Note: the PDK is modified. The flow below ran on ASAP7 with modified .lib files, in which the cells' delays, pin capacitances and power were randomly rescaled. The results are therefore not those of the original ASAP7. The other PDK files (.lef, .gds, wire RC) are unchanged.

**config.mk**
```make
export PLATFORM = asap7
export DESIGN_NAME = conv_window_buffer
export DESIGN_NICKNAME = d
export VERILOG_FILES = /design/src/rtl/conv_pkg.sv /design/src/rtl/conv_window_buffer_line_buffer.sv /design/src/rtl/conv_window_buffer.sv
export SDC_FILE = /design/constraint.sdc
export NUM_CORES = 1
export LEC_CHECK = 0
export ABC_CLOCK_PERIOD_IN_PS = 200
export BC_NLDM_LIB_FILES = /design/modified/asap7sc7p5t_AO_RVT_FF_nldm_211120.lib /design/modified/asap7sc7p5t_INVBUF_RVT_FF_nldm_220122.lib /design/modified/asap7sc7p5t_OA_RVT_FF_nldm_211120.lib /design/modified/asap7sc7p5t_SIMPLE_RVT_FF_nldm_211120.lib /design/modified/asap7sc7p5t_SEQ_RVT_FF_nldm_220123.lib
export BUFFER_PORTS_ARGS = -buffer_cell BUFx2_ASAP7_75t_R
export CAP_MARGIN = 5
export CORE_ASPECT_RATIO = 0.8
export CORE_UTILIZATION = 52
export CORNER = BC
export DETAILED_ROUTE_END_ITERATION = 8
export HOLD_SLACK_MARGIN = 3.0
export PLACE_DENSITY = 0.73
export SLEW_MARGIN = 15
export SYNTH_ARGS = -nofsm -noshare
export SYNTH_HDL_FRONTEND = slang
export SYNTH_SLANG_ARGS = --single-unit
```
**constraint.sdc**
```tcl
# times in ps, capacitances in fF
create_clock -name clk -period 200 [get_ports clk]
set_clock_uncertainty 5 [all_clocks]
set_input_delay 30 -clock clk [delete_from_list [all_inputs] [get_ports clk]]
set_output_delay 30 -clock clk [all_outputs]
set_load 1 [all_outputs]
```
**src/rtl/conv_pkg.sv**
```systemverilog
// Shared constants, pixel type and width helper for the convolution window path.
package conv_pkg;

  localparam int unsigned CONV_K       = 3;
  localparam int unsigned CONV_D_WIDTH = 8;
  localparam int unsigned WIN_ELEMS    = CONV_K * CONV_K;

  typedef logic signed [CONV_D_WIDTH-1:0] pixel_t;

  // Bits needed to index n distinct values (n >= 1).
  function automatic int unsigned clog2(input int unsigned n);
    int unsigned v;
    int unsigned r;
    v = (n > 0) ? n - 1 : 0;
    r = 0;
    while (v > 0) begin
      r = r + 1;
      v = v >> 1;
    end
    return r;
  endfunction

endpackage

```
**src/rtl/conv_window_buffer_line_buffer.sv**
```systemverilog
// Fixed-depth delay line that advances one slot per shift enable.
module line_buffer #(
  parameter int unsigned DEPTH = 28,
  parameter int unsigned WIDTH = 8
) (
  input  logic             clk,
  input  logic             i_shift_en,
  input  logic [WIDTH-1:0] i_data,
  output logic [WIDTH-1:0] o_data
);

  logic [WIDTH-1:0] r_mem [DEPTH];

  // Pixel storage only; contents after reset are don't-care.
  always_ff @(posedge clk) begin
    if (i_shift_en) begin
      r_mem[0] <= i_data;
      for (int unsigned i = 1; i < DEPTH; i++) begin
        r_mem[i] <= r_mem[i-1];
      end
    end
  end

  assign o_data = r_mem[DEPTH-1];

endmodule

```
**src/rtl/conv_window_buffer.sv**
```systemverilog
// Raster-order KxK sliding-window generator with a one-entry output skid.
// Optional CONV_WINDOW_FRAME_END_EN adds frame_last, flagging the final window of a frame.
module conv_window_buffer
  import conv_pkg::*;
#(
  parameter int unsigned K          = CONV_K,
  parameter int unsigned D_WIDTH    = CONV_D_WIDTH,
  parameter int unsigned IMG_WIDTH  = 28,
  parameter int unsigned IMG_HEIGHT = 28
) (
  input  logic                         clk,
  input  logic                         rst_n,
  input  logic                         in_valid,
  output logic                         in_ready,
  input  logic [D_WIDTH-1:0]           in_data,
  output logic                         out_valid,
  input  logic                         out_ready,
  output logic [D_WIDTH*K*K-1:0]       out_window,
  output logic [clog2(IMG_HEIGHT)-1:0] out_row,
  output logic [clog2(IMG_WIDTH)-1:0]  out_col
`ifdef CONV_WINDOW_FRAME_END_EN
  ,
  output logic                         frame_last
`endif
);

  localparam int unsigned ROW_W = clog2(IMG_HEIGHT);
  localparam int unsigned COL_W = clog2(IMG_WIDTH);
  localparam int unsigned NLB   = K - 1;

  logic                   w_accept;
  logic                   w_emit;
  logic                   w_col_last;
  logic                   w_row_last;
  logic [ROW_W-1:0]       r_row;
  logic [COL_W-1:0]       r_col;
  logic [D_WIDTH-1:0]     w_lb_in    [NLB];
  logic [D_WIDTH-1:0]     w_lb_out   [NLB];
  logic [D_WIDTH-1:0]     w_col_new  [K];
  logic [D_WIDTH-1:0]     r_win      [K][K];
  logic [D_WIDTH-1:0]     w_win_next [K][K];
  logic [D_WIDTH*K*K-1:0] w_flat;

  assign in_ready   = !out_valid || out_ready;
  assign w_accept   = in_valid && in_ready;
  assign w_col_last = (r_col == COL_W'(IMG_WIDTH - 1));
  assign w_row_last = (r_row == ROW_W'(IMG_HEIGHT - 1));
  assign w_emit     = w_accept && (r_row >= ROW_W'(K - 1)) && (r_col >= COL_W'(K - 1));

  // Line buffer j delivers the pixel (j+1) rows above the incoming one.
  for (genvar j = 0; j < NLB; j++) begin : g_lb
    if (j == 0) begin : g_head
      assign w_lb_in[j] = in_data;
    end else begin : g_tail
      assign w_lb_in[j] = w_lb_out[j-1];
    end
    line_buffer #(
      .DEPTH (IMG_WIDTH),
      .WIDTH (D_WIDTH)
    ) u_line_buffer (
      .clk        (clk),
      .i_shift_en (w_accept),
      .i_data     (w_lb_in[j]),
      .o_data     (w_lb_out[j])
    );
  end

  // New rightmost column, oldest row at index 0.
  always_comb begin
    for (int unsigned r = 0; r < K; r++) begin
      w_col_new[r] = in_data;
    end
    for (int unsigned r = 0; r < NLB; r++) begin
      w_col_new[r] = w_lb_out[NLB-1-r];
    end
  end

  always_comb begin
    for (int unsigned r = 0; r < K; r++) begin
      for (int unsigned c = 0; c < K - 1; c++) begin
        w_win_next[r][c] = r_win[r][c+1];
      end
      w_win_next[r][K-1] = w_col_new[r];
    end
  end

  always_comb begin
    w_flat = '0;
    for (int unsigned r = 0; r < K; r++) begin
      for (int unsigned c = 0; c < K; c++) begin
        w_flat[D_WIDTH*(r*K+c) +: D_WIDTH] = w_win_next[r][c];
      end
    end
  end

  // Window storage; only trusted once a full KxK region has been shifted in.
  always_ff @(posedge clk) begin
    if (w_accept) begin
      r_win <= w_win_next;
    end
  end

  always_ff @(posedge clk or negedge rst_n) begin
    if (!rst_n) begin
      r_row <= '0;
      r_col <= '0;
    end else if (w_accept) begin
      if (w_col_last) begin
        r_col <= '0;
        r_row <= w_row_last ? '0 : r_row + ROW_W'(1);
      end else begin
        r_col <= r_col + COL_W'(1);
      end
    end
  end

  // Output skid: hold under backpressure, refill on the same cycle it drains.
  always_ff @(posedge clk or negedge rst_n) begin
    if (!rst_n) begin
      out_valid  <= 1'b0;
      out_window <= '0;
      out_row    <= '0;
      out_col    <= '0;
    end else if (w_emit) begin
      out_valid  <= 1'b1;
      out_window <= w_flat;
      out_row    <= r_row - ROW_W'(K - 1);
      out_col    <= r_col - COL_W'(K - 1);
    end else if (out_ready) begin
      out_valid  <= 1'b0;
    end
  end

`ifdef CONV_WINDOW_FRAME_END_EN
  always_ff @(posedge clk or negedge rst_n) begin
    if (!rst_n) begin
      frame_last <= 1'b0;
    end else if (w_emit) begin
      frame_last <= w_row_last && w_col_last;
    end else if (out_ready) begin
      frame_last <= 1'b0;
    end
  end
`endif

endmodule
```
**asap7_excerpts/config.mk**
```make
# Excerpt of asap7/config.mk
# A value set with ?= is a default, which the design's own settings replace.
export DONT_USE_CELLS          = *x1p*_ASAP7* *xp*_ASAP7*
export DONT_USE_CELLS          += SDF* ICG*
export MIN_ROUTING_LAYER       ?= M2
export MIN_CLK_ROUTING_LAYER   ?= M4
export MAX_ROUTING_LAYER       ?= M7
```
**asap7_excerpts/tech.lef**
```lef
# Excerpt of asap7/lef/asap7_tech_1x_201209.lef
LAYER M2
  TYPE ROUTING ;
  DIRECTION HORIZONTAL ;
  WIDTH 0.018 ;
  PITCH 0.045 0.036 ;
END M2
LAYER M3
  TYPE ROUTING ;
  DIRECTION VERTICAL ;
  PITCH 0.036 ;
  WIDTH 0.018 ;
END M3
LAYER M4
  TYPE ROUTING ;
  DIRECTION HORIZONTAL ;
  PITCH 0.048 ;
  WIDTH 0.024 ;
END M4
LAYER M5
  TYPE ROUTING ;
  DIRECTION VERTICAL ;
  PITCH 0.048 ;
  WIDTH 0.024 ;
END M5
LAYER M6
  TYPE ROUTING ;
  DIRECTION HORIZONTAL ;
  PITCH 0.064 ;
  WIDTH 0.032 ;
END M6
LAYER M7
  TYPE ROUTING ;
  DIRECTION VERTICAL ;
  PITCH 0.064 ;
  WIDTH 0.032 ;
  TYPE ROUTING ;
  DIRECTION VERTICAL ;
END M7
# Excerpt of asap7/lef/asap7sc7p5t_28_R_1x_220121a.lef
SITE asap7sc7p5t
  CLASS CORE ;
  SIZE 0.054 BY 0.270 ;
END asap7sc7p5t
```
**asap7_excerpts/setRC.tcl**
```tcl
# Excerpt of asap7/setRC.tcl
# Resistance in kohm and capacitance in fF, per um of wire. Final timing uses extracted values instead.
set_layer_rc -layer M2 -resistance 4.62311E-02 -capacitance 1.84542E-01
set_layer_rc -layer M3 -resistance 3.63251E-02 -capacitance 1.53955E-01
set_layer_rc -layer M4 -resistance 2.03083E-02 -capacitance 1.89434E-01
set_layer_rc -layer M5 -resistance 1.93005E-02 -capacitance 1.71593E-01
set_layer_rc -layer M6 -resistance 1.18619E-02 -capacitance 1.76146E-01
set_layer_rc -layer M7 -resistance 1.25311E-02 -capacitance 1.47030E-01
set_wire_rc -signal -resistance 3.23151E-02 -capacitance 1.73323E-01
set_wire_rc -clock -resistance 5.13971E-02 -capacitance 1.44549E-01
```
**asap7_excerpts/modified/cells.lib**
```liberty
/* Modified .lib (not the original ASAP7 values) */
/* Excerpt of the modified library that the flow read. Cells: for some kinds of gate, the type with
   the most instances after synthesis of the first run. Some cells of the worst setup path after
   synthesis of the first run are included. Delay tables are given for some arcs of that path, cut
   to the rows and columns near its slews and loads. Of an arc's conditions, only those that set its
   delay on the path are kept. Further tables are examples, with their first few index points only.
   All files have the units and conditions of the first. Other cells, attributes and tables are
   omitted. */
/* /design/modified/asap7sc7p5t_AO_RVT_FF_nldm_211120.lib (modified) */
library (asap7sc7p5t_AO_RVT_FF_nldm_211120) {
  delay_model : table_lookup;
  capacitive_load_unit (1,ff);
  leakage_power_unit : "1pW";
  time_unit : "1ps";
  voltage_unit : "1V";
  nom_voltage : 0.77;
  lu_table_template (delay_template_7x7_x1) {
    variable_1 : input_net_transition;
    variable_2 : total_output_net_capacitance;
  }
  power_lut_template (power_template_7x7_x1) {
    variable_1 : input_transition_time;
    variable_2 : total_output_net_capacitance;
  }
  cell (AOI21x1_ASAP7_75t_R) {
    area : 0.11664;
    leakage_power () {
      value : 48.4756;
    }
    pin (Y) {
      direction : output;
      function : "(!A1 * !B) + (!A2 * !B)";
      timing () {
        related_pin : "A1";
        timing_sense : negative_unate;
        timing_type : combinational;
        cell_rise (delay_template_7x7_x1) {
          index_1 ("5, 10, 20");
          index_2 ("0.36, 0.72");
          values ( \
            "5.1326, 6.02376", \
            "5.94118, 6.93188", \
            "7.04745, 8.18819" \
          );
        }
      }
      internal_power () {
        related_pin : "B";
        when : "(!A1 * !A2)";
        rise_power (power_template_7x7_x1) {
          index_1 ("5, 10");
          index_2 ("0.36, 0.72");
          values ( \
            "0.461216, 0.468006", \
            "0.453454, 0.457222" \
          );
        }
      }
    }
    pin (A1) {
      direction : input;
      capacitance : 1.06622;
      rise_capacitance : 1.05202;
      fall_capacitance : 1.06622;
    }
    pin (A2) {
      direction : input;
      capacitance : 0.937202;
      rise_capacitance : 0.936402;
      fall_capacitance : 0.937202;
    }
    pin (B) {
      direction : input;
      capacitance : 1.06779;
      rise_capacitance : 1.06779;
      fall_capacitance : 1.06565;
    }
  }
}
/* /design/modified/asap7sc7p5t_INVBUF_RVT_FF_nldm_220122.lib (modified) */
library (asap7sc7p5t_INVBUF_RVT_FF_nldm_211120) {
  lu_table_template (delay_template_7x7_x1) {
    variable_1 : input_net_transition;
    variable_2 : total_output_net_capacitance;
  }
  cell (BUFx2_ASAP7_75t_R) {
    area : 0.0729;
    leakage_power () {
      value : 41.7497;
    }
    pin (Y) {
      direction : output;
      function : "A";
    }
    pin (A) {
      direction : input;
      capacitance : 0.438552;
      rise_capacitance : 0.438552;
      fall_capacitance : 0.438297;
    }
  }
  cell (BUFx6f_ASAP7_75t_R) {
    area : 0.1458;
    pin (Y) {
      direction : output;
      function : "A";
      timing () {
        related_pin : "A";
        timing_sense : positive_unate;
        timing_type : combinational;
        cell_fall (delay_template_7x7_x1) {
          index_1 ("5, 10, 20");
          index_2 ("5.76, 11.52");
          values ( \
            "14.3564, 17.3164", \
            "16.1828, 19.1646", \
            "19.5315, 22.4586" \
          );
        }
      }
    }
    pin (A) {
      direction : input;
      capacitance : 1.0132;
      rise_capacitance : 1.0132;
      fall_capacitance : 1.01051;
    }
  }
  cell (INVx1_ASAP7_75t_R) {
    area : 0.04374;
    leakage_power () {
      value : 19.2436;
    }
    pin (Y) {
      direction : output;
      function : "!A";
      timing () {
        related_pin : "A";
        timing_sense : negative_unate;
        timing_type : combinational;
        cell_rise (delay_template_7x7_x1) {
          index_1 ("5, 10");
          index_2 ("0.72, 1.44, 2.88");
          values ( \
            "5.25102, 7.24765, 11.1574", \
            "6.74533, 8.94786, 12.84" \
          );
        }
      }
    }
    pin (A) {
      direction : input;
      capacitance : 0.574321;
      rise_capacitance : 0.57429;
      fall_capacitance : 0.574321;
    }
  }
}
/* /design/modified/asap7sc7p5t_OA_RVT_FF_nldm_211120.lib (modified) */
library (asap7sc7p5t_OA_RVT_FF_nldm_211120) {
  lu_table_template (delay_template_7x7_x1) {
    variable_1 : input_net_transition;
    variable_2 : total_output_net_capacitance;
  }
  cell (OA21x2_ASAP7_75t_R) {
    area : 0.10206;
    leakage_power () {
      value : 74.5876;
    }
    pin (Y) {
      direction : output;
      function : "(A1 * B) + (A2 * B)";
      timing () {
        related_pin : "B";
        timing_sense : positive_unate;
        timing_type : combinational;
        when : "(A1 * !A2)";
        cell_rise (delay_template_7x7_x1) {
          index_1 ("5, 10, 20");
          index_2 ("1.44, 2.88, 5.76");
          values ( \
            "15.8962, 18.3961, 22.6872", \
            "16.7959, 19.2942, 23.5857", \
            "18.553, 21.0478, 25.3426" \
          );
        }
      }
    }
    pin (A1) {
      direction : input;
      capacitance : 0.618357;
      rise_capacitance : 0.61012;
      fall_capacitance : 0.618357;
    }
    pin (A2) {
      direction : input;
      capacitance : 0.64849;
      rise_capacitance : 0.64849;
      fall_capacitance : 0.648421;
    }
    pin (B) {
      direction : input;
      capacitance : 0.636321;
      rise_capacitance : 0.636321;
      fall_capacitance : 0.629252;
    }
  }
}
/* /design/modified/asap7sc7p5t_SIMPLE_RVT_FF_nldm_211120.lib (modified) */
library (asap7sc7p5t_SIMPLE_RVT_FF_nldm_250407) {
  lu_table_template (delay_template_7x7) {
    variable_1 : input_net_transition;
    variable_2 : total_output_net_capacitance;
  }
  power_lut_template (power_template_7x7) {
    variable_1 : input_transition_time;
    variable_2 : total_output_net_capacitance;
  }
  cell (AND2x2_ASAP7_75t_R) {
    area : 0.08748;
    cell_leakage_power : 56.6615;
    leakage_power () {
      value : 56.6615;
    }
    pin (Y) {
      direction : output;
      function : "(A * B)";
      internal_power () {
        related_pin : "B";
        rise_power (power_template_7x7) {
          index_1 ("5, 10, 20");
          index_2 ("1.44, 2.88");
          values ( \
            "0.565925, 0.584823", \
            "0.557367, 0.573886", \
            "0.546598, 0.556815" \
          );
        }
      }
    }
    pin (A) {
      direction : input;
      capacitance : 0.395869;
      rise_capacitance : 0.395869;
      fall_capacitance : 0.387965;
    }
    pin (B) {
      direction : input;
      capacitance : 0.403908;
      rise_capacitance : 0.403297;
      fall_capacitance : 0.403908;
    }
  }
  cell (AND4x1_ASAP7_75t_R) {
    area : 0.10206;
    pin (Y) {
      direction : output;
      function : "(A * B * C * D)";
      timing () {
        related_pin : "C";
        timing_sense : positive_unate;
        timing_type : combinational;
        cell_rise (delay_template_7x7) {
          index_1 ("10, 20, 40");
          index_2 ("1.44, 2.88");
          values ( \
            "22.3812, 26.7313", \
            "23.6675, 28.0144", \
            "25.7294, 30.1735" \
          );
        }
      }
    }
    pin (A) {
      direction : input;
      capacitance : 0.460313;
      rise_capacitance : 0.459472;
      fall_capacitance : 0.460313;
    }
    pin (B) {
      direction : input;
      capacitance : 0.429701;
      rise_capacitance : 0.429701;
      fall_capacitance : 0.422321;
    }
    pin (C) {
      direction : input;
      capacitance : 0.428478;
      rise_capacitance : 0.428478;
      fall_capacitance : 0.420442;
    }
    pin (D) {
      direction : input;
      capacitance : 0.441039;
      rise_capacitance : 0.441039;
      fall_capacitance : 0.432494;
    }
  }
  cell (NAND2x1_ASAP7_75t_R) {
    area : 0.08748;
    cell_leakage_power : 30.6696;
    leakage_power () {
      value : 30.6696;
    }
    pin (Y) {
      direction : output;
      function : "(!A) + (!B)";
      timing () {
        related_pin : "B";
        timing_sense : negative_unate;
        timing_type : combinational;
        cell_rise (delay_template_7x7) {
          index_1 ("10, 20");
          index_2 ("0.72, 1.44");
          values ( \
            "7.49172, 9.51973", \
            "9.64435, 12.3264" \
          );
        }
      }
    }
    pin (A) {
      direction : input;
      capacitance : 0.852394;
      rise_capacitance : 0.852394;
      fall_capacitance : 0.825795;
    }
    pin (B) {
      direction : input;
      capacitance : 0.853634;
      rise_capacitance : 0.852363;
      fall_capacitance : 0.853634;
    }
  }
  cell (NOR2x1_ASAP7_75t_R) {
    area : 0.08748;
    cell_leakage_power : 29.3587;
    leakage_power () {
      value : 29.3587;
    }
    pin (Y) {
      direction : output;
      function : "(!A * !B)";
    }
    pin (A) {
      direction : input;
      capacitance : 1.00228;
      rise_capacitance : 0.96853;
      fall_capacitance : 1.00228;
    }
    pin (B) {
      direction : input;
      capacitance : 1.01585;
      rise_capacitance : 1.01585;
      fall_capacitance : 1.01405;
    }
  }
  cell (NOR3x1_ASAP7_75t_R) {
    area : 0.16038;
    pin (Y) {
      direction : output;
      function : "(!A * !B * !C)";
      timing () {
        related_pin : "B";
        timing_sense : negative_unate;
        timing_type : combinational;
        cell_fall (delay_template_7x7) {
          index_1 ("5, 10, 20");
          index_2 ("1.44, 2.88, 5.76");
          values ( \
            "8.98058, 12.0379, 18.018", \
            "10.2695, 13.3607, 19.3812", \
            "12.8191, 16.0782, 22.1245" \
          );
        }
      }
    }
    pin (A) {
      direction : input;
      capacitance : 1.32041;
      rise_capacitance : 1.32041;
      fall_capacitance : 1.31608;
    }
    pin (B) {
      direction : input;
      capacitance : 1.28477;
      rise_capacitance : 1.23944;
      fall_capacitance : 1.28477;
    }
    pin (C) {
      direction : input;
      capacitance : 1.24862;
      rise_capacitance : 1.19836;
      fall_capacitance : 1.24862;
    }
  }
  cell (OR3x1_ASAP7_75t_R) {
    area : 0.08748;
    cell_leakage_power : 29.1227;
    leakage_power () {
      value : 29.1227;
    }
    pin (Y) {
      direction : output;
      function : "(A) + (B) + (C)";
      timing () {
        related_pin : "A";
        timing_sense : positive_unate;
        timing_type : combinational;
        cell_rise (delay_template_7x7) {
          index_1 ("5, 10, 20");
          index_2 ("0.72, 1.44");
          values ( \
            "6.79016, 8.20495", \
            "7.7467, 9.16327", \
            "9.05325, 10.4902" \
          );
        }
      }
    }
    pin (A) {
      direction : input;
      capacitance : 0.444513;
      rise_capacitance : 0.444513;
      fall_capacitance : 0.443678;
    }
    pin (B) {
      direction : input;
      capacitance : 0.416967;
      rise_capacitance : 0.408993;
      fall_capacitance : 0.416967;
    }
    pin (C) {
      direction : input;
      capacitance : 0.439462;
      rise_capacitance : 0.430551;
      fall_capacitance : 0.439462;
    }
  }
  cell (TIEHIx1_ASAP7_75t_R) {
    area : 0.04374;
    cell_leakage_power : 0.397829;
    leakage_power () {
      value : 0.397829;
    }
    pin (H) {
      direction : output;
      function : "1";
    }
  }
  cell (XNOR2x2_ASAP7_75t_R) {
    area : 0.16038;
    cell_leakage_power : 128.123;
    leakage_power () {
      value : 128.123;
    }
    pin (Y) {
      direction : output;
      function : "(A * B) + (!A * !B)";
      timing () {
        related_pin : "A";
        timing_sense : non_unate;
        timing_type : combinational;
        cell_rise (delay_template_7x7) {
          index_1 ("5, 10, 20");
          index_2 ("1.44, 2.88, 5.76");
          values ( \
            "20.1132, 22.3126, 26.2613", \
            "21.234, 23.4386, 27.3833", \
            "23.1955, 25.3973, 29.3522" \
          );
        }
      }
    }
    pin (A) {
      direction : input;
      capacitance : 0.822502;
      rise_capacitance : 0.817631;
      fall_capacitance : 0.822502;
    }
    pin (B) {
      direction : input;
      capacitance : 0.770898;
      rise_capacitance : 0.770898;
      fall_capacitance : 0.697845;
    }
  }
}
/* /design/modified/asap7sc7p5t_SEQ_RVT_FF_nldm_220123.lib (modified) */
library (asap7sc7p5t_SEQ_RVT_FF_nldm_220123) {
  lu_table_template (delay_template_7x7) {
    variable_1 : input_net_transition;
    variable_2 : total_output_net_capacitance;
  }
  power_lut_template (passive_power_template_7x1) {
    variable_1 : input_transition_time;
  }
  cell (DFFASRHQNx1_ASAP7_75t_R) {
    area : 0.37908;
    pin (QN) {
      direction : output;
      function : "IQN";
      timing () {
        related_pin : "CLK";
        timing_sense : non_unate;
        timing_type : rising_edge;
        cell_rise (delay_template_7x7) {
          index_1 ("5, 10, 20");
          index_2 ("0.72, 1.44");
          values ( \
            "29.9246, 32.7854", \
            "31.1518, 34.0208", \
            "33.3451, 36.2145" \
          );
        }
      }
    }
    pin (CLK) {
      direction : input;
      capacitance : 0.437742;
      rise_capacitance : 0.437742;
      fall_capacitance : 0.437573;
    }
    pin (D) {
      direction : input;
      capacitance : 0.542383;
      rise_capacitance : 0.542383;
      fall_capacitance : 0.539845;
    }
    pin (RESETN) {
      direction : input;
      capacitance : 0.698531;
      rise_capacitance : 0.698531;
      fall_capacitance : 0.696264;
    }
    pin (SETN) {
      direction : input;
      capacitance : 1.01308;
      rise_capacitance : 1.01104;
      fall_capacitance : 1.01308;
    }
    ff (IQN,IQNN) {
      clear : "!SETN";
      clocked_on : "CLK";
      next_state : "!D";
      preset : "!RESETN";
    }
  }
  cell (DFFHQNx1_ASAP7_75t_R) {
    area : 0.2916;
    leakage_power () {
      value : 73.842;
    }
    pin (QN) {
      direction : output;
      function : "IQN";
    }
    pin (CLK) {
      direction : input;
      capacitance : 0.454149;
      rise_capacitance : 0.450181;
      fall_capacitance : 0.454149;
      internal_power () {
        when : "(!D * !QN)";
        fall_power (passive_power_template_7x1) {
          index_1 ("5, 10");
          values ( \
            "1.1314, 1.12227" \
          );
        }
      }
    }
    pin (D) {
      direction : input;
      capacitance : 0.540574;
      rise_capacitance : 0.540574;
      fall_capacitance : 0.538753;
    }
    ff (IQN,IQNN) {
      clocked_on : "CLK";
      next_state : "!D";
    }
  }
}
```
The following results are with the modified .lib, not the original.
======== After elaboration in Yosys (flattened, before gate mapping) ========
Memory sizes are Yosys's and may differ from the RTL's.
Cells that the tools add are included.
storage, ports and cells
  memory bits (writable) .................. 448
  logic and storage cells ................. 35
  register bits after elaboration ......... 141
  input bits .............................. 12
  memories ................................ 2
cells by class
  equality and inequality tests ........... 2
  reduce and logical (&&, ||, !) cells .... 7
  add/sub/neg operators ................... 4
  mux-type cells .......................... 6
  magnitude comparators ................... 2
memory list
  name                         words  width  read ports  clocked after memory_dff  wr ports  RTL line                              source
  g_lb[0].u_line_buffer.r_mem  28     8      28          0                         28        conv_window_buffer_line_buffer.sv:12  logic [WIDTH-1:0] r_mem [DEPTH];
  g_lb[1].u_line_buffer.r_mem  28     8      28          0                         28        conv_window_buffer_line_buffer.sv:12
operators with widths
  operator                                                               number
  5-bit by 1-bit adder with 5-bit output, second input constant          2
  5-bit equality test, second input constant                             2
  5-bit by 2-bit >= comparator with 1-bit output, second input constant  2
  5-bit 2-to-1 mux                                                       2
  5-bit by 2-bit subtractor with 5-bit output, second input constant     2
  1-bit 2-to-1 mux                                                       4
  1-bit logical AND                                                      3
  2-bit AND reduction                                                    1
  2-bit nonzero test                                                     1
  1-bit logical NOT                                                      1
  1-bit logical OR                                                       1

======== Logic depth before layout (Yosys ltp) ========
Gate-level depths: netlist of the first run.
  word-level depth ........................ 6
  mapped depth ............................ 7
  depth with buffers taken out ............ 4

======== Cells and area by module ========
Synthesis of the first run repeated with hierarchy kept, for this count alone.
unflattened totals
  cells, all modules ...................... 2463
  area total of the unflattened synthesis .. 335.719 sq um
by module, submodules not included
  module              cells an instance  area an instance (sq um)  instances
  line_buffer         946                124.397                   2
  conv_window_buffer  571                86.926                    1

======== Least setup slack after synthesis of the first run ========
Ideal clock, no wire load.
  kind .................................... reg-to-reg
  start ................................... register r_row[2]
  end ..................................... register out_col[0]
  library setup time ...................... 11.8 ps
  data arrival time ....................... 146.9 ps
  clock period less this slack ............ 163.8 ps
  stages on the path, launching flop included .. 8
  path slack .............................. 36.2 ps
  cell sequence ........................... DFFASRHQNx1 -> BUFx6f -> AND4x1 -> NOR3x1 -> BUFx6f -> BUFx6f -> NAND2x1 -> OA21x2
on the way
  longest elaborated chain between the ends .. 3
RTL lines
  element                                         RTL line                   source
  start: declaration                              conv_window_buffer.sv:35   logic [ROW_W-1:0] r_row;
  start signal: assignment                        conv_window_buffer.sv:110  r_row <= w_row_last ? '0 : r_row + ROW_W'(1);
  5-bit by 2-bit >= comparator with 1-bit output  conv_window_buffer.sv:48   assign w_emit = w_accept && (r_row >= ROW_W'(K - 1)) && (r_col >= COL_W'(K - 1));
  1-bit logical AND (2 in series)                 conv_window_buffer.sv:48
  end signal: assignment                          conv_window_buffer.sv:128  out_col <= r_col - COL_W'(K - 1);
  end: declaration                                conv_window_buffer.sv:20   output logic [clog2(IMG_WIDTH)-1:0] out_col
No other way between the ends.
A chain may end at the register's enable or synchronous reset.

======== Use of the excerpt's cells after synthesis of the first run ========
instances and area
  cell type                      number  total area (sq um)
  AND2x2                         469     41.028
  DFFHQNx1                       464     135.302
  AOI21x1                        458     53.421
  DFFASRHQNx1                    93      35.254
  INVx1                          90      3.937
  NAND2x1                        70      6.124
  OA21x2                         69      7.042
  BUFx2                          57      4.155
  BUFx6f                         10      1.458
  NOR2x1                         9       0.787
  OR3x1                          5       0.437
  NOR3x1                         3       0.481
  XNOR2x2                        3       0.481
  AND4x1                         2       0.204
  TIEHIx1                        1       0.044
  types not in the excerpt (13)  110     11.664
  all cells                      1913    301.821

======== Cell delays on the worst setup path before layout of the first run ========
Ideal clock, no wire load.
launch
  kind .................................... reg-to-reg
  clock arrival at the launching flip-flop .. 0.0 ps
arcs
  cell type    timing arc  edges       input transition (ps)  output load (fF)  arc delay (ps)  arrival at the output (ps)
  DFFASRHQNx1  CLK->QN     rise->rise  0.0                    1.01              29.9            29.9
  BUFx6f       A->Y        rise->rise  12.5                   7.21              17.1            47.0
  AND4x1       C->Y        rise->rise  11.5                   2.22              24.9            71.9
  NOR3x1       B->Y        rise->fall  17.4                   1.54              12.4            84.3
  BUFx6f       A->Y        fall->fall  16.8                   10.10             20.7            104.9
  BUFx6f       A->Y        fall->fall  13.2                   8.54              18.7            123.6
  NAND2x1      B->Y        fall->rise  11.6                   0.64              7.6             131.2
  OA21x2       B->Y        rise->rise  12.8                   0.54              15.7            146.9
end of the path
  data arrival time ....................... 146.9 ps
  required time ........................... 183.2 ps
  path slack .............................. 36.2 ps

The following results are with the modified .lib, not the original.
==> results.md, run 1 <==
Status:
- The run finished, with violations left.
- The final reports fail on setup timing.

Logic synthesis:
- The number of instances in the synthesized netlist is 1913.
- Yosys instantiated no cell more often than AND2x2_ASAP7_75t_R.
- The most used flip-flop cell after synthesis is DFFHQNx1_ASAP7_75t_R.
- Of the post-synthesis cell area, the dominant cell type holds 44.8%.
- Yosys printed 3 warnings.
- The area of the mapped netlist is 302 um2.
- The library cell with the largest summed area after synthesis is DFFHQNx1_ASAP7_75t_R.
- The count of unique library cells instantiated by Yosys is 28.
- Of all flip-flops after synthesis, the portion carrying an async set or reset was 16.7%.
- The sequential-to-total area share from yosys stat is 56.5%.
- The mean post-synth cell area is 0.158 um2.
- The number of synthesized register bits is 557.
- In the post-synthesis netlist, the biggest area contributors are DFFHQNx1_ASAP7_75t_R 45%, AOI21x1_ASAP7_75t_R 18%, AND2x2_ASAP7_75t_R 14%.
- Counting instances in the post-synthesis netlist gives the leading cell types as 469 x AND2x2_ASAP7_75t_R, 464 x DFFHQNx1_ASAP7_75t_R, 458 x AOI21x1_ASAP7_75t_R.

Detailed routing:
- The M3 wirelength from detailed routing is 1910 um.
- The detailed-route DRC error count is 0.
- The total iterations of the first detailed-routing run is 4.
- The sum of routed wire segments on M2 is 1820 um.
- The remaining antenna violation count is 0.
- The final routed wirelength across all metal layers is 4120 um.
- The average wire per standard cell is 1.77 um.
- The routed layout has 15300 vias.
- The first-iteration detailed-routing DRC count is 466.
- The mean number of vias per cell is 6.58.
- Detailed routing placed a total of 301 um of wire on M4.

Global route:
- Entering global routing, the biggest net connects 99 pins.
- The via count of the first global-routing pass is 14600.
- The global router's overall resource usage is 7.37%.
- The first global-routing pass estimated 7010 um of wire.
- Summed over all layers, the global routing overflow is 0.

Power:
- Summed over all cells, the static leakage comes to 118 nW.
- The total power after layout is 0.0141 W.
- The worst-case vdd ir drop is 22700 uV.
- For this design the ratio of total power to cell area is 42800 nW/um2.

STA:
- The tightest hold margin is 7.95 ps.
- The peak clock frequency supported by timing is 4910 MHz.
- Setup repair after global routing left no endpoint under its margin.
- The worst max-slew margin expressed relative to the limit is 46.1%.
- The setup total negative slack is -41.1 ps.
- The count of pins over their slew limit came to 0.
- The portion of the clock cycle consumed by the worst path in the final layout is 102%.
- The measured slew at the worst slew-check pin is 172 ps.
- The total count of hold-check failures in the final report is 0.
- The shortest period the worst path allows is 204 ps.
- The worst path setup slack after routing is -3.55 ps.
- The final setup violation count is 16.

Placed design:
- The number of buffers added on ports is 95.
- The final HPWL from detailed placement is 2770 um.
- Routability-driven placement finished with a final weighted congestion of 0.550.
- The total placed instance area is 313 um2.

Layout:
- The number of nets in the final layout is 2119.
- The growth of design area from synthesis to finish is 9.36%.
- The number of antenna diodes in the final layout is 0.
- The share of the core filled with cells in the final layout is 57.5%.
- The finished cells cover 330 um2.
- The layout cell share with drive strength beyond 1 is 38.1%.

CTS:
- The insertion delay of the later-clocked pin in the worst-skew pair is 80 ps.
- TritonCTS built the clock tree.
- CTS placed an instance of BUFx8_ASAP7_75t_R at the clock tree root.
- Clock-pin slew was measured on the worst setup and hold paths at 14 ps.
- The number of clock buffers inserted by TritonCTS is 31.
- The number of clock sinks seen by CTS is 557.
- The clock passes through at most 3 buffers.
- CTS built an H-tree with a depth of 1.
- The total setup buffers inserted after CTS is 0.

Floorplanning:
- Measured along the y axis, the die boundary spans 23.5 um.
- In this run the horizontal extent of the chip is 28.9 um.
- In this run the count of I/O pins placed on the die edge is 96.
- The initial utilization of the core area, before any placement, comes to 52.6%.
- In this run the standard cell core region covers 574 um2.
- The die covers 681 um2.
- Row generation in the floorplan step produced 79 rows.

Critical path:
- The critical path goes through OAI21x1 -> BUFx6f -> AND2x2 -> AOI21x1.
- The worst setup path is captured at a flip-flop.
- The master of the slowest instance on the critical path is DFFASRHQNx1_ASAP7_75t_R.
- The worst setup path is of the flip-flop to flip-flop kind.
- For the worst setup path, the data required time is 257 ps.
- For the worst setup path, the data arrival time is 261 ps.
- Along the worst path, the maximum fanout reaches 98.
- The largest incremental delay on the critical path is 38 ps.
- The startpoint class of the critical path is a flip-flop.

Worst hold path:
- The worst hold path class is input pin to flip-flop.

Job:
- The max-cap violation count is 0.
==> state kept, by name, indices dropped and copies added, names as in the netlist <==
name / cells
out_row: 5
out_col: 5
r_row: 5
g_lb.u_line_buffer.r_mem: 420
r_win: 44
out_valid: 1
out_window: 72
r_col: 5
==> report_power, final <==
| group | internal (W) | total [W] | leakage [nW] | switching [W] |
|---|---|---|---|---|
| Combinational | 0.00113 | 0.00199 | 76.7 | 0.000863 |
| Sequential | 0.00816 | 0.00854 | 34.7 | 0.000376 |
| Clock | 0.00233 | 0.00361 | 6.19 | 0.00129 |
==> cell type report <==
cell class	instances	area, um2
fill	2614	244
sequential	557	171
multi-input combinational	1133	115
timing repair buffer	201	17.1
clock buffer	48	12.3
tap	198	5.77
tie	93	4.07
inverter	90	3.94
clock inverter	10	1.31
==> path summary, 6_finish.rpt <==
kind	startpoint	end	slack (ps)	cells after the start
hold reg to reg	g_lb[1].u_line_buffer.r_mem[1][9]	g_lb[1].u_line_buffer.r_mem[1][17]	14	1
setup / recovery	out_valid	g_lb[1].u_line_buffer.r_mem[0][65]	-4	4
setup reg to reg	out_valid	g_lb[1].u_line_buffer.r_mem[0][65]	-4	4
hold / removal	in_valid	out_row[4]	8	6
min in group asynchronous	rst_n	out_row[1]	13	6
max in group asynchronous	rst_n	out_window[27]	134	6
==> placed cells by master, fill, tap and decap left out, drive strengths merged <==
cell type	synthesis	final
OR5	2	2
OR3	5	5
AOI21	458	458
AO21	20	20
DFFHQN	464	464
NOR3	3	3
CKINVDC	0	2
NAND2	70	70
OR2	3	3
AND2	469	469
XNOR2	3	3
AND3	3	3
TIEHI	1	93
XOR2	3	3
INV	90	98
OAI21	8	8
AO32	2	2
DFFASRHQN	93	93
OR4	2	2
OA21	69	69
BUF	132	249
NOR2	9	9
AOI211	2	2
AND4	2	2
==> per-layer routing <==
metal | global-route usage (%) | vias to the layer above | share of wire (%)
M1 | - | 6423 | -
M5 | 1.16 | 0 | 2.2
M6 | 0 | 0 | 0
M2 | 19.3 | 8372 | 44
M7 | 0 | - | 0
M4 | 1.82 | 97 | 7.3
M3 | 14.0 | 445 | 46
==> critical path, delay by kind of cell (launching register included) <==
family / cells / cell delay (ps)
compound gates: 2 / 28
simple gates: 1 / 36
buf+inv: 1 / 26
flops: 1 / 38
==> through the flow <==
step           std cells  setup slack (ps)
6_report            2330             -3.55
2_1_floorplan       2005              36.2
5_1_grt             2330             0.849
4_1_cts             2330              15.7
3_5_place_dp        2226              17.5
3_3_place_gp        2226              18.4
==> cell families after synthesis <==
family | synth area share, %
AND/OR/NAND/NOR | 16.6
AO/OA/AOI/OAI | 21.1
flip-flops | 56.5
buffers and inverters | 5.44
XOR/XNOR | 0.319
other | 0.0145
==> timing repair <==
action,in CTS,in global routing
endpoints found under the setup margin,0,0
hold endpoints to repair,89,0
gates resized for setup,0,0
hold buffers,46,0
Power figures use the tool's default switching activity.
==> run 2: changes to the inputs <==
Settings changed: SYNTH_HIERARCHICAL set to 1, SYNTH_MINIMUM_KEEP_SIZE set to 0.
The following results are with the modified .lib, not the original.
==> results.md, run 2 <==
Detailed routing:
- The M3 wirelength from detailed routing is 2090 um (+9.4%).
- The total iterations of the first detailed-routing run is 4 (unchanged).
- The remaining antenna violation count is 0 (unchanged).
- The amount of wire on M4 after detailed routing is 275 um (-8.6%).
- The total number of vias came to 17800 (+16%).
- The final routed wirelength across all metal layers was 4420 um (+7.2%).
- The first-iteration detailed-routing DRC count is 441 (-5.4%).
- The mean number of vias per cell is 6.16 (-6.5%).
- The average wire per standard cell is 1.53 um (-13%).
- The sum of routed wire segments on M2 came to 1940 um (+6.7%).
- The detailed-route DRC error count is 0 (unchanged).

STA:
- The count of pins over their slew limit is 0 (unchanged).
- The shortest period the worst path allows came to 194 ps (-9.44 ps).
- The peak clock frequency supported by timing is 5150 MHz (+4.9%).
- The worst max-slew margin expressed relative to the limit is 75.4% (+29 points).
- Setup repair after global routing left no endpoint under its margin.
- The portion of the clock cycle consumed by the worst path in the final layout is 97.1% (-4.7 points).
- The tightest hold margin is 11.5 ps (+3.52 ps).
- The setup total negative slack is 0 ps (+41.1 ps).
- The measured slew at the worst slew-check pin is 78.8 ps (-93.6 ps).
- The total count of hold-check failures in the final report is 0 (unchanged).
- The final setup violation count is 0 (-16).

Logic synthesis:
- By instance count, the leading cell after synthesis is INVx1_ASAP7_75t_R.
- The area share of the leading cell type in the synthesized netlist is 43.1% (-1.7 points).
- The share of flip-flops with an asynchronous set or reset after synthesis was 15.8% (-0.91 points).
- The count of synthesis-stage warnings from yosys was 34 (+31).
- The number of synthesized register bits came to 589 (+5.7%).
- The mean post-synth cell area is 0.136 um2 (-14%).
- The count of unique library cells instantiated by Yosys came to 28 (unchanged).
- The biggest area contributor in the post-synthesis netlist is DFFHQNx1_ASAP7_75t_R.
- The sequential-to-total area share from yosys stat is 53.6% (-2.9 points).
- By count the netlist is led by 522 x INVx1_ASAP7_75t_R, 496 x DFFHQNx1_ASAP7_75t_R, 489 x NAND2x1_ASAP7_75t_R.
- Ranked by total cell area, the synthesized netlist is headed by DFFHQNx1_ASAP7_75t_R 43%, OA21x2_ASAP7_75t_R 15%, NAND2x1_ASAP7_75t_R 13%.
- The area of the mapped netlist was 336 um2 (+11%).
- The most used flip-flop cell after synthesis is DFFHQNx1_ASAP7_75t_R.
- The number of instances in the synthesized netlist is 2463 (+29%).

Critical path:
- The worst setup path is captured at a flip-flop.
- The worst setup path is launched from a flip-flop.
- The data required time at the worst endpoint is 261 ps (+4 ps).
- The worst endpoint data arrival time is 255 ps (-6 ps).
- The critical path is of the flip-flop to flip-flop type.
- The top fanout value on the critical path is 33 (-66%).

Layout:
- The layout cell share with drive strength beyond 1 was 30.9% (-7.2 points).
- The number of nets in the final layout is 2665 (+26%).
- The count of antenna diodes in the layout was 0 (unchanged).
- The flip-flop count of the largest register after layout is 448 (+6.7%).
- The largest registers in the layout are g_lb.u_line_buffer/r_mem (448), out_window (72), r_win (48).
- Compared with the post-synthesis result, the final layout area differs by 6.77%.
- The share of the core filled with cells in the final layout was 56.4% (-1.1 points).
- The total of fill cells in the finished design is 3075 (+18%).
- The library cell used most frequently in the layout, excluding fill and tap cells, is INVx1_ASAP7_75t_R.
- The register with the most flip-flops is g_lb.u_line_buffer/r_mem.
- Leaving out fill and tap cells, the most frequent cells in the layout are 521 x INVx1_ASAP7_75t_R, 496 x DFFHQNx1_ASAP7_75t_R, 489 x NAND2x1_ASAP7_75t_R, 485 x OA21x2_ASAP7_75t_R, 147 x BUFx2_ASAP7_75t_R.

Worst hold path:
- In this run the worst hold path is classified as input pin to flip-flop.

Job:
- The max-cap violation count is 0 (unchanged).

CTS:
- The clock slew seen by the registers of the worst setup and hold paths is 17 ps (+3 ps).
- The number of clock sinks seen by CTS is 589 (+5.7%).
- TritonCTS built the clock tree.
- The root buffer cell chosen for the clock tree is BUFx8_ASAP7_75t_R.
- The number of clock buffers inserted by TritonCTS is 31 (unchanged).
- The insertion delay of the later-clocked pin in the worst-skew pair is 82 ps (about the same).
- The maximum number of buffers from clock root to sink was 3 (unchanged).
- The count of H-tree levels built during CTS was 1 (unchanged).

Floorplanning:
- The count of pins on the block boundary is 96 (unchanged).
- The core area is 635 um2 (+11%).
- The floorplan die width is 30.4 um (+5.1%).
- The number of rows created at floorplan was 83 (+5.1%).
- The starting density of the core was 52.8% (+0.22 points).
- The total die area came to 752 um2 (+10%).
- The chip height is 24.7 um (+5.0%).

Placed design:
- The number of buffers added on ports is 95 (unchanged).
- The global placement routability congestion came to 0.537 (-2.3%).
- The final HPWL from detailed placement came to 2910 um (+5.2%).

Global route:
- The via count of the first global-routing pass came to 16800 (+15%).
- The first-pass GRT wire length is 7490 um (+6.9%).
- The remaining global-route overflow was 0 (unchanged).
- The global router's overall resource usage was 7.02% (-0.35 points).
- The pin count of the biggest net entering global routing is 57 (-42%).

Power:
- The power density of the placed cells is 59800 nW/um2 (+40%).
- The worst-case vdd ir drop was 22400 uV (-1.2%).
- The static leakage is 112 nW (-5.1%).

Status:
- The run finished with clean final reports.
## run 2: cell count changes after synthesis, moves of 53 or more
cell                 previous run  this run
AND2x2_ASAP7_75t_R            469        52
AO21x1_ASAP7_75t_R             15        68
AOI21x1_ASAP7_75t_R           458        25
INVx1_ASAP7_75t_R              90       522
NAND2x1_ASAP7_75t_R            70       489
OA21x2_ASAP7_75t_R             69       485
## run 2: worst max-delay path, cell delays in order, from the launching register on
cell and delay (ps):
DFFASRHQNx1_ASAP7_75t_R 39, OAI21x1_ASAP7_75t_R 18, BUFx10_ASAP7_75t_R 26, NOR3x2_ASAP7_75t_R 20, BUFx3_ASAP7_75t_R 31, NAND2x1_ASAP7_75t_R 13, OA21x2_ASAP7_75t_R 16
## run 2: final cells by class
cell class	instances	area, um2	share of cell area (%)
clock inverter	12	1.15	0.321
tap	208	6.07	1.69
inverter	522	22.9	6.38
clock buffer	46	11.8	3.29
sequential	589	180	50.2
timing repair buffer	218	18.5	5.17
tie	93	4.07	1.13
multi-input combinational	1198	114	31.8
## run 2: path summary, 6_finish.rpt
kind,from,endpoint,slack [ps],depth (start not counted)
setup / recovery,out_valid,out_window[13],6,6
hold / removal,out_ready,r_win[32],11,6
setup reg to reg,out_valid,out_window[13],6,6
hold reg to reg,r_win[1],r_win[9],20,1
max in group asynchronous,rst_n,out_window[34],115,7
min in group asynchronous,rst_n,out_col[1],13,6
## run 2: metrics by stage
step                setup slack (ps)  total power (W)  cell area (um2)  cells
global placement                7.89           0.0180              341   2773
finish                          5.89           0.0215              358   2886
CTS                             5.35           0.0215              358   2882
global route                   0.605           0.0220              358   2886
detailed placement              5.45           0.0181              341   2773
floorplan                       1.05           0.0173              340   2555
## run 2: metal layers
metal	part of all wire [%]	GRT usage, %	vias to the layer above
M4	6.2	1.52	124
M7	0	0	-
M6	0.023	0	0
M3	47	14.0	496
M5	2.5	1.11	2
M1	-	-	7643
M2	44	17.7	9504
## run 2: where the power goes
part	switching (W)	total, W	internal (W)	leakage, nW
combinational	0.00190	0.00503	0.00313	66.9
sequential	0.000997	0.0128	0.0118	38.7
clock	0.00134	0.00358	0.00224	5.95
## run 2: cell families (layout without fill, tap and decap cells)
kind of cell,after synthesis,count (layout),share of synthesized area [%]
AOI/OAI and AO/OA,589,589,17.8
and+or+nand+nor,601,602,15.8
buffers and inverters,676,798,12.5
xor gates and xnor gates,7,7,0.334
other,1,93,0.0130
DFF,589,589,53.6
## run 2: repair_timing
action / 4_1_cts / 5_1_grt
resized for setup: 0 / 2
setup endpoints to repair: 0 / 53
hold endpoints to repair: 149 / 0
hold buffers: 51 / 0
setup buffers: 0 / 3
==> run 3: changes to the inputs <==
--- a/config.mk
+++ b/config.mk
@@ -16,5 +16,5 @@
 export HOLD_SLACK_MARGIN = 3.0
 export PLACE_DENSITY = 0.73
-export SLEW_MARGIN = 15
+export SLEW_MARGIN = 10
 export SYNTH_ARGS = -nofsm -noshare
 export SYNTH_HDL_FRONTEND = slang
==> constraint.sdc (replaced) <==
# times in ps, capacitances in fF
create_clock -name clk -period 200 [get_ports clk]
set_clock_uncertainty 5 [all_clocks]
set_input_delay 60 -clock clk [delete_from_list [all_inputs] [get_ports clk]]
set_output_delay 60 -clock clk [all_outputs]
set_load 1 [all_outputs]
The following results are with the modified .lib, not the original.
==> results.md, run 3 (synthesized netlist as in run 2, its figures left out) <==
Status:
- The flow ran to the end, but the final reports show violations.
- The checks that failed: setup timing.

STA:
- The portion of the clock cycle consumed by the worst path in the final layout is 102% (+4.8 points).
- The worst max-slew margin expressed relative to the limit is 79.5% (+4.1 points).
- The measured slew at the worst slew-check pin is 65.6 ps (-13.2 ps).
- The total count of hold-check failures in the final report is 0 (unchanged).
- The count of pins over their slew limit is 0 (unchanged).
- The peak clock frequency supported by timing is 4910 MHz (-4.7%).
- Setup repair after global routing could not meet its margin everywhere.
- The final setup violation count is 13 (+13).
- The worst path setup slack after routing is -3.77 ps (-9.66 ps).
- The shortest period the worst path allows is 204 ps (+9.66 ps).

Worst hold path:
- The worst hold path class is input pin to flip-flop.

Global route:
- The remaining global-route overflow came to 0 (unchanged).
- The via count of the first global-routing pass is 17300 (+3.2%).
- The global router's overall resource usage is 7.25% (+0.23 points).
- The pin count of the biggest net entering global routing is 33 (-42%).
- The first-pass GRT wire length is 7700 um (+2.8%).

Power:
- The power density of the placed cells is 60800 nW/um2 (+1.6%).
- The worst-case vdd ir drop was 29700 uV (+33%).
- The sequential share of power is 56.8% (-3.0 points).
- The power spent charging and discharging nets is 0.00444 W (+4.6%).
- The cell-internal power is 0.0183 W (+6.2%).
- The clock network fraction of total power is 16.2% (-0.5 points).
- The static leakage is 120 nW (+7.2%).
- The switching power as a share of total power is 19.5% (-0.24 points).
- The combinational power share is 27.0% (+3.6 points).

Critical path:
- The largest incremental delay on the critical path is 36 ps (-3 ps).
- The master of the slowest instance on the critical path is DFFASRHQNx1_ASAP7_75t_R.
- The data required time at the worst endpoint is 135 ps (-126 ps).
- Traced cell by cell, the critical path runs through OR2x2 -> BUFx6f.
- The critical setup path kind is flip-flop to primary output.
- The worst setup path is captured at a primary output.
- The worst setup path is launched from a flip-flop.
- The worst endpoint data arrival time came to 139 ps (-116 ps).
- The top fanout value on the critical path is 3 (-91%).

CTS:
- The number of clock sinks seen by CTS is 589 (unchanged).
- The insertion delay of the later-clocked pin in the worst-skew pair is 78 ps (-4 ps).
- TritonCTS built the clock tree.
- The clock slew seen by the registers of the worst setup and hold paths is 18 ps (about the same).
- The number of clock buffers inserted by TritonCTS is 31 (unchanged).
- The count of H-tree levels built during CTS was 1 (unchanged).
- The cell at the root of the clock tree is BUFx8_ASAP7_75t_R.
- The maximum number of buffers from clock root to sink is 3 (unchanged).

Floorplanning:
- The chip height is 24.7 um (unchanged).
- The number of rows created at floorplan is 83 (unchanged).
- The floorplan die width is 30.4 um (unchanged).
- The total die area was 752 um2 (unchanged).
- The starting density of the core is 52.8% (unchanged).
- The core area was 635 um2 (unchanged).
- The count of pins on the block boundary was 96 (unchanged).

Layout:
- Compared with the post-synthesis result, the final layout area differs by 11.3%.
- The library cells used most frequently in the layout, excluding fill and tap cells, are 496 x DFFHQNx1_ASAP7_75t_R, 489 x NAND2x1_ASAP7_75t_R, 485 x OA21x2_ASAP7_75t_R, 445 x INVx1_ASAP7_75t_R, 213 x BUFx3_ASAP7_75t_R.
- The number of standard cells in the final layout excluding fillers came to 2986 (+3.5%).
- More flip-flops sit in one register than any other, and that register is g_lb.u_line_buffer/r_mem.
- The layout cell share with drive strength beyond 1 was 36.1% (+5.3 points).
- The number of nets in the final layout is 2768 (+3.9%).
- The flip-flop count of the largest register after layout is 448 (unchanged).
- The total of fill cells in the finished design is 2997 (-2.5%).
- The library cell used most frequently in the layout, excluding fill and tap cells, is DFFHQNx1_ASAP7_75t_R.
- In the final layout, the registers with the most flip-flops are g_lb.u_line_buffer/r_mem (448), out_window (72), r_win (48).
- The count of antenna diodes in the layout is 0 (unchanged).

Detailed routing:
- The total number of vias is 18300 (+3.1%).
- The total iterations of the first detailed-routing run came to 4 (unchanged).
- The remaining antenna violation count is 0 (unchanged).
- The amount of wire on M4 after detailed routing is 287 um (+4.4%).
- The sum of routed wire segments on M2 is 1980 um (+2.2%).
- The average wire per standard cell is 1.54 um (+0.72%).
- The detailed-route DRC error count is 0 (unchanged).
- The final routed wirelength across all metal layers came to 4600 um (+4.2%).
- The first-iteration detailed-routing DRC count came to 447 (+1.4%).
- The mean number of vias per cell is 6.14 (-0.32%).
- The topmost layer with routed signal wires is M5.
- The M3 wirelength from detailed routing is 2220 um (+6.5%).

Placed design:
- The post-placement setup slack is -10.6 ps (-16.1 ps).
- The number of buffers added on ports is 95 (unchanged).
- The total placed cells including tap cells is 2808 (+1.3%).
- The global placement routability congestion is 0.535 (-0.43%).
- The final HPWL from detailed placement is 3020 um (+3.5%).

Job:
- The max-cap violation count is 0 (unchanged).
## run 3: area by class of cell
class / instances / area (um2) / share of cell area, %
sequential: 589 / 180 / 48.1
multi-input combinational: 1197 / 114 / 30.5
timing repair buffer: 322 / 32.6 / 8.73
inverter: 522 / 24.0 / 6.43
clock buffer: 46 / 12.4 / 3.33
tap: 208 / 6.07 / 1.62
tie: 93 / 4.07 / 1.09
clock inverter: 9 / 0.671 / 0.179
## run 3: per-layer routing
metal,up-vias,global-route usage [%]
M7,-,0
M6,0,0
M5,0,1.13
M4,127,1.40
M3,561,14.7
M2,9794,18.1
M1,7844,-
## run 3: power by group through the flow
stage,clock network [W],registers [W],logic [W]
global route,0.00384,0.0130,0.00642
global placement,0,0.0131,0.00504
CTS,0.00372,0.0129,0.00587
detailed placement,0,0.0131,0.00510
floorplan,0,0.0128,0.00448
finish,0.00368,0.0129,0.00614
## run 3: worst paths after layout
| path | startpoint | to | slack (ps) | cells after the start |
|---|---|---|---|---|
| worst min register to register | r_win[1] | r_win[9] | 21 | 1 |
| worst max-delay path | out_valid | in_ready | -4 | 2 |
| worst min-delay path | in_data[5] | r_win[5] | 7 | 3 |
| min in group asynchronous | rst_n | out_window[68] | 12 | 3 |
| worst max register to register | out_valid | out_window[47] | -1 | 7 |
| max in group asynchronous | rst_n | out_window[10] | 144 | 3 |
## run 3: metrics by stage
stage | hold WS (ps) | util (%) | total power, W | area (um2) | TNS, ps
after floorplan | 25.1 | - | 0.0173 | 340 | -5663
after global placement | 26.2 | 54.6 | 0.0181 | 347 | -998
after detailed placement | 26.4 | 54.6 | 0.0182 | 347 | -1288
after CTS | 3.00 | 58.2 | 0.0225 | 370 | -153
after global routing | 2.59 | 58.8 | 0.0233 | 374 | -419
final | 6.54 | 58.8 | 0.0227 | 374 | -13.2
## run 3: worst max-delay path, delay by kind of cell (launching register included)
family	cells	cell delay, ps
buffers and inverters	1	12
DFF	1	36
and+or+nand+nor	1	14
## run 3: repair_timing
item                                    CTS  global route
hold endpoints to repair                 36             4
resized for setup                       165            14
endpoints found under the setup margin   84            84
setup buffers                            72            36
pin swaps                                 1             1
hold buffers                             11             4
